--- src/rtl/jk_mod_counter_pkg.sv ---
// Shared definitions for the JK-based modulo counter: excitation codes and
// the helper that maps a (present, next) bit pair onto a {J,K} pair.
package jk_mod_counter_pkg;

  localparam int unsigned JK_W = 2;

  // {J,K} excitation codes presented to a JK storage cell
  localparam logic [JK_W-1:0] JK_HOLD   = 2'b00;
  localparam logic [JK_W-1:0] JK_RESET  = 2'b01;
  localparam logic [JK_W-1:0] JK_SET    = 2'b10;
  localparam logic [JK_W-1:0] JK_TOGGLE = 2'b11;

  // J = ~q & next, K = q & ~next; never produces JK_TOGGLE
  function automatic logic [JK_W-1:0] jk_excite(input logic q_bit, input logic next_bit);
    return {~q_bit & next_bit, q_bit & ~next_bit};
  endfunction

endpackage

--- src/rtl/jk_cell.sv ---
// Single-bit JK flip-flop storage cell.
// Ports: clk, rst (async, active-high, clears to 0), j_i/k_i excitation, q_o state.
module jk_cell
  import jk_mod_counter_pkg::*;
(
  input  logic clk,
  input  logic rst,
  input  logic j_i,
  input  logic k_i,
  output logic q_o
);

  logic q_q;
  logic q_d;

  // JK characteristic equation
  always_comb begin
    q_d = q_q;
    case ({j_i, k_i})
      JK_HOLD:   q_d = q_q;
      JK_RESET:  q_d = 1'b0;
      JK_SET:    q_d = 1'b1;
      JK_TOGGLE: q_d = ~q_q;
      default:   q_d = q_q;
    endcase
  end

  always_ff @(posedge clk or posedge rst) begin
    if (rst) q_q <= 1'b0;
    else     q_q <= q_d;
  end

  assign q_o = q_q;

endmodule

--- src/rtl/jk_mod_counter.sv ---
// Modulo-MODULUS up/down counter whose state lives in one JK cell per bit.
// Ports:
//   clk, rst       clock and async active-high reset
//   en, up         count enable and direction (1 = up)
//   load, load_val synchronous parallel load (priority over en)
//   q              current count
//   tc             combinational terminal count, for cascading the next digit
//   wrap           registered pulse, cycle after the count wrapped
//   load_err       registered pulse, cycle after a load_val >= MODULUS
module jk_mod_counter
  import jk_mod_counter_pkg::*;
#(
  parameter int unsigned WIDTH   = 4,
  parameter int unsigned MODULUS = 10
) (
  input  logic             clk,
  input  logic             rst,
  input  logic             en,
  input  logic             up,
  input  logic             load,
  input  logic [WIDTH-1:0] load_val,
  output logic [WIDTH-1:0] q,
  output logic             tc,
  output logic             wrap,
  output logic             load_err
);

  if (MODULUS < 2 || MODULUS > (1 << WIDTH)) begin : g_bad_modulus
    $error("jk_mod_counter: MODULUS out of range for WIDTH");
  end

  // Compare is one bit wider so MODULUS = 2**WIDTH is representable
  localparam logic [WIDTH:0]   MOD_EXT = (WIDTH+1)'(MODULUS);
  localparam logic [WIDTH-1:0] CNT_MAX = WIDTH'(MODULUS - 1);

  logic [WIDTH-1:0] q_cells;
  logic [WIDTH-1:0] cnt_d;
  logic [WIDTH-1:0] j_c;
  logic [WIDTH-1:0] k_c;
  logic             wrap_q, wrap_d;
  logic             load_err_q, load_err_d;

  // Next count: load > en > hold
  always_comb begin
    cnt_d      = q_cells;
    wrap_d     = 1'b0;
    load_err_d = 1'b0;
    if (load) begin
      if ({1'b0, load_val} < MOD_EXT) begin
        cnt_d = load_val;
      end else begin
        cnt_d      = '0;
        load_err_d = 1'b1;
      end
    end else if (en) begin
      if (up) begin
        if (q_cells == CNT_MAX) begin
          cnt_d  = '0;
          wrap_d = 1'b1;
        end else begin
          cnt_d = q_cells + WIDTH'(1);
        end
      end else begin
        if (q_cells == '0) begin
          cnt_d  = CNT_MAX;
          wrap_d = 1'b1;
        end else begin
          cnt_d = q_cells - WIDTH'(1);
        end
      end
    end
  end

  // Per-bit excitation and storage
  for (genvar i = 0; i < WIDTH; i++) begin : g_bit
    assign {j_c[i], k_c[i]} = jk_excite(q_cells[i], cnt_d[i]);

    jk_cell u_cell (
      .clk (clk),
      .rst (rst),
      .j_i (j_c[i]),
      .k_i (k_c[i]),
      .q_o (q_cells[i])
    );
  end

  always_ff @(posedge clk or posedge rst) begin
    if (rst) begin
      wrap_q     <= 1'b0;
      load_err_q <= 1'b0;
    end else begin
      wrap_q     <= wrap_d;
      load_err_q <= load_err_d;
    end
  end

  assign q        = q_cells;
  assign wrap     = wrap_q;
  assign load_err = load_err_q;
  assign tc       = en & ((up & (q_cells == CNT_MAX)) | (~up & (q_cells == '0)));

endmodule

--- config.mk ---
export PLATFORM = asap7
export DESIGN_NAME = jk_mod_counter
export DESIGN_NICKNAME = d
export VERILOG_FILES = /design/src/rtl/jk_mod_counter_pkg.sv /design/src/rtl/jk_cell.sv /design/src/rtl/jk_mod_counter.sv
export SDC_FILE = /design/constraint.sdc
export NUM_CORES = 1
export LEC_CHECK = 0
export BUFFER_PORTS_ARGS = -buffer_cell BUFx2_ASAP7_75t_R
export CORE_MARGIN = 1
export CORE_UTILIZATION = 57
export CORNER = BC
export CTS_CLUSTER_DIAMETER = 50
export DETAILED_ROUTE_END_ITERATION = 12
export HOLD_SLACK_MARGIN = 2.0
export PLACE_DENSITY = 0.8
export SYNTH_ARGS = -nofsm -noshare
export SYNTH_HDL_FRONTEND = slang
export SYNTH_HIERARCHICAL = 1
export SYNTH_MINIMUM_KEEP_SIZE = 0
export SYNTH_SLANG_ARGS = --single-unit
--- constraint.sdc ---
# times in ps, capacitances in fF
create_clock -name clk -period 276 [get_ports clk]
set_input_delay 13.8 -clock clk [delete_from_list [all_inputs] [get_ports clk]]
set_output_delay 13.8 -clock clk [all_outputs]
set_load 3 [all_outputs]
==> flow_summary.json <==
{
  "cts_setup_buffers": 0,
  "start_kind": "flop",
  "timing.reg2reg.setup_slack_ps": 86,
  "vias_per_cell": 5.33,
  "cts_buffers": 3,
  "grt_pass1_wl_microns": 268,
  "cts_buffer_depth": 2,
  "num_antenna_cells": 0,
  "vias": 720,
  "r2r_end": "g_bit[2].u_cell/q_o",
  "min_path_type": "input pin to asynchronous set/reset pin",
  "power.density_mw_per_mm2": 24900,
  "root_buffer": "BUFx2",
  "wl_microns": 152,
  "worstPathRequired_ps": 289,
  "setup_violations": 0,
  "hpwl_microns": 123,
  "rsz0062_at_grt": "no",
  "ys_warn_count": 36,
  "fin_crit_sh_pct": 68.8,
  "end_kind": "flop",
  "cts_tree": "done",
  "finalNetCount": 116,
  "finClkSkew_ps": 0.999,
  "core_area_sq_um": 16.6,
  "final_cell_mix": "BUFx2 (21), INVx1 (15), OA21x2 (7), AND3x1 (7)",
  "drv_slew": 0,
  "drive_above_1_share_pct": 45.7,
  "wl_m2_microns": 55,
  "clock-sinks": 6,
  "ant_nets": 0,
  "wl_m3_microns": 75,
  "syn_inst": 89,
  "syn_to_final_growth_pct": 17.8,
  "grt_overflow": 0,
  "critPathMaxStageDelay_ps": 47,
  "dpl_cell_area_sq_um": 11.1,
  "path_clk_slew_ps": 9,
  "cp_slowest_cell": "DFFASRHQNx1",
  "die_w_microns": 6.15,
  "fin_area_sq_um": 11.6,
  "synth_cell_type_count": 25,
  "grt_pass1_vias": 691,
  "ir_worst_vdd_v": 0.00721,
  "setup_ws_ps": 86.0,
  "portBuffers": 15,
  "drc_errors": 0,
  "final_common_cell": "BUFx2",
  "path_max_fanout": 13,
  "initial_core_util_pct": 59.1,
  "seq_area_frac_synth_pct": 23.1,
  "wl_per_cell_microns": 1.13,
  "timing.max_cap.violations": 0,
  "pre_cts_ws_ps": 89.0,
  "drt_first_pass_iters": 2,
  "fin_crit_ps": 190,
  "place.gp.congestion": 0.468,
  "grt_max_degree": 14,
  "clock.fmax_mhz": 5260,
  "row_count": 15,
  "groute.usage.overall_pct": 5.59,
  "syn-cell-area_sq_um": 9.83,
  "hold_viol_final": 0,
  "r2r_start": "g_bit[0].u_cell/q_o",
  "fillers": 101,
  "tightest_slew_ps": 33.7,
  "boundaryPins": 16,
  "leakagePower_nw": 6.16,
  "die_h_microns": 6.15,
  "crit_arrival_ps": 203,
  "syn_avg_cell_area_sq_um": 0.110,
  "dieArea_sq_um": 37.8,
  "drtIter0Drc": 5,
  "worst-r2r-cell-count": 7,
  "relSlewSlack_pct": 89.5,
  "ys_seq_elements": 6,
  "status": "complete, no violations",
  "path_class": "flop to flop",
  "path_cells": "INVx4, NOR2x2, OA211x2, OAI21x1, AOI211x1, NAND2x2, OA21x2",
  "routed-wl-m4_microns": 16,
  "clk_latency_ps": 26,
  "h-tree-depth": 1,
  "fin_tns_setup_ps": 0
}
==> sequential cells by signal, indices dropped and copies added (netlist names) <==
register and count:
g_bit.u_cell/q_o 4, load_err 1, wrap 1
==> metrics by stage <==
stage | hold WS (ps) | instances | total power, mW | utilization, %
after CTS | 10.1 | 135 | 0.290 | 69.6
after global placement | 17.1 | 129 | 0.261 | 67.0
after floorplan | -0.301 | 90 | 0.252 | -
after detailed placement | 17.2 | 129 | 0.263 | 67.0
final | 10.2 | 135 | 0.289 | 69.6
after global routing | 10.5 | 135 | 0.300 | 69.6
==> power by group <==
group	internal [mW]	switching, mW	total, mW	leakage (nW)
clock network	0.0144	0.0107	0.0251	0.130
registers	0.0476	0.0115	0.0591	0.680
logic	0.0852	0.119	0.204	5.35
total	0.147	0.141	0.289	6.16
==> cells in the mapped netlist <==
cell,number,area [sq um]
AND2x2,3,0.262
AND3x1,7,0.612
AND3x2,1,0.102
AO21x1,5,0.437
AO22x2,1,0.146
AO32x1,2,0.233
AOI211x1,2,0.350
AOI21x1,1,0.117
BUFx3,3,0.262
BUFx6f,3,0.437
DFFASRHQNx1,6,2.27
INVx1,15,0.656
INVx2,1,0.0583
INVx4,4,0.350
NAND2x1,2,0.175
NAND2x2,4,0.583
NOR2x1,4,0.350
NOR2x2,1,0.146
OA211x2,4,0.467
OA21x2,7,0.714
OAI21x1,3,0.350
OR2x2,1,0.0875
OR3x1,3,0.262
TIEHIx1,5,0.219
XOR2x1,1,0.175
==> final cells by class <==
class,count,area [sq um],share of cell area [%]
Multi-Input combinational cell,52,5.57,48.1
Sequential cell,6,2.27,19.6
Timing Repair Buffer,18,1.31,11.3
Inverter,20,1.06,9.19
Tap cell,30,0.875,7.56
Tie cell,6,0.262,2.27
Clock buffer,3,0.219,1.89
==> routing by layer <==
metal / global-route usage (%) / up-vias / share of wire (%)
M1: - / 307 / -
M4: 2.01 / 8 / 11
M6: 0 / 0 / 0
M2: 12.6 / 366 / 36
M3: 10.4 / 39 / 49
M7: 0 / - / 0
M5: 2.55 / 0 / 3.3
==> kinds of logic (layout without fill, tap and decap cells) <==
kind of cell / after synthesis / after routing / share of synthesized area [%]
and+or+nand+nor: 26 / 26 / 26.3
xor gates and xnor gates: 1 / 1 / 1.78
buffers and inverters: 26 / 41 / 18.0
AOI/OAI and AO/OA: 25 / 25 / 28.6
other: 5 / 6 / 2.23
DFF: 6 / 6 / 23.1
==> worst max-delay path: cells and delay by family, from the launching register on <==
| family | cells | cell delay [ps] |
|---|---|---|
| compound gates | 4 | 80 |
| buf+inv | 1 | 19 |
| flops | 1 | 47 |
| simple gates | 2 | 28 |
==> worst max path at each step <==
stage	start	end	slack, ps
finish	g_bit[0].u_cell/q_o	g_bit[2].u_cell/q_o	86
global route	g_bit[1].u_cell/q_o	g_bit[3].u_cell/q_o	81
CTS	g_bit[1].u_cell/q_o	g_bit[3].u_cell/q_o	88
detailed placement	g_bit[0].u_cell/q_o	g_bit[2].u_cell/q_o	89
global placement	g_bit[1].u_cell/q_o	g_bit[3].u_cell/q_o	90
floorplan	g_bit[1].u_cell/q_o	g_bit[3].u_cell/q_o	84
==> timing repair <==
| action | CTS | global route |
|---|---|---|
| resized for setup | 0 | 0 |
| hold buffers | 3 | 0 |
| endpoints found under the hold margin | 6 | 0 |
(Power assumes the default switching activity.)
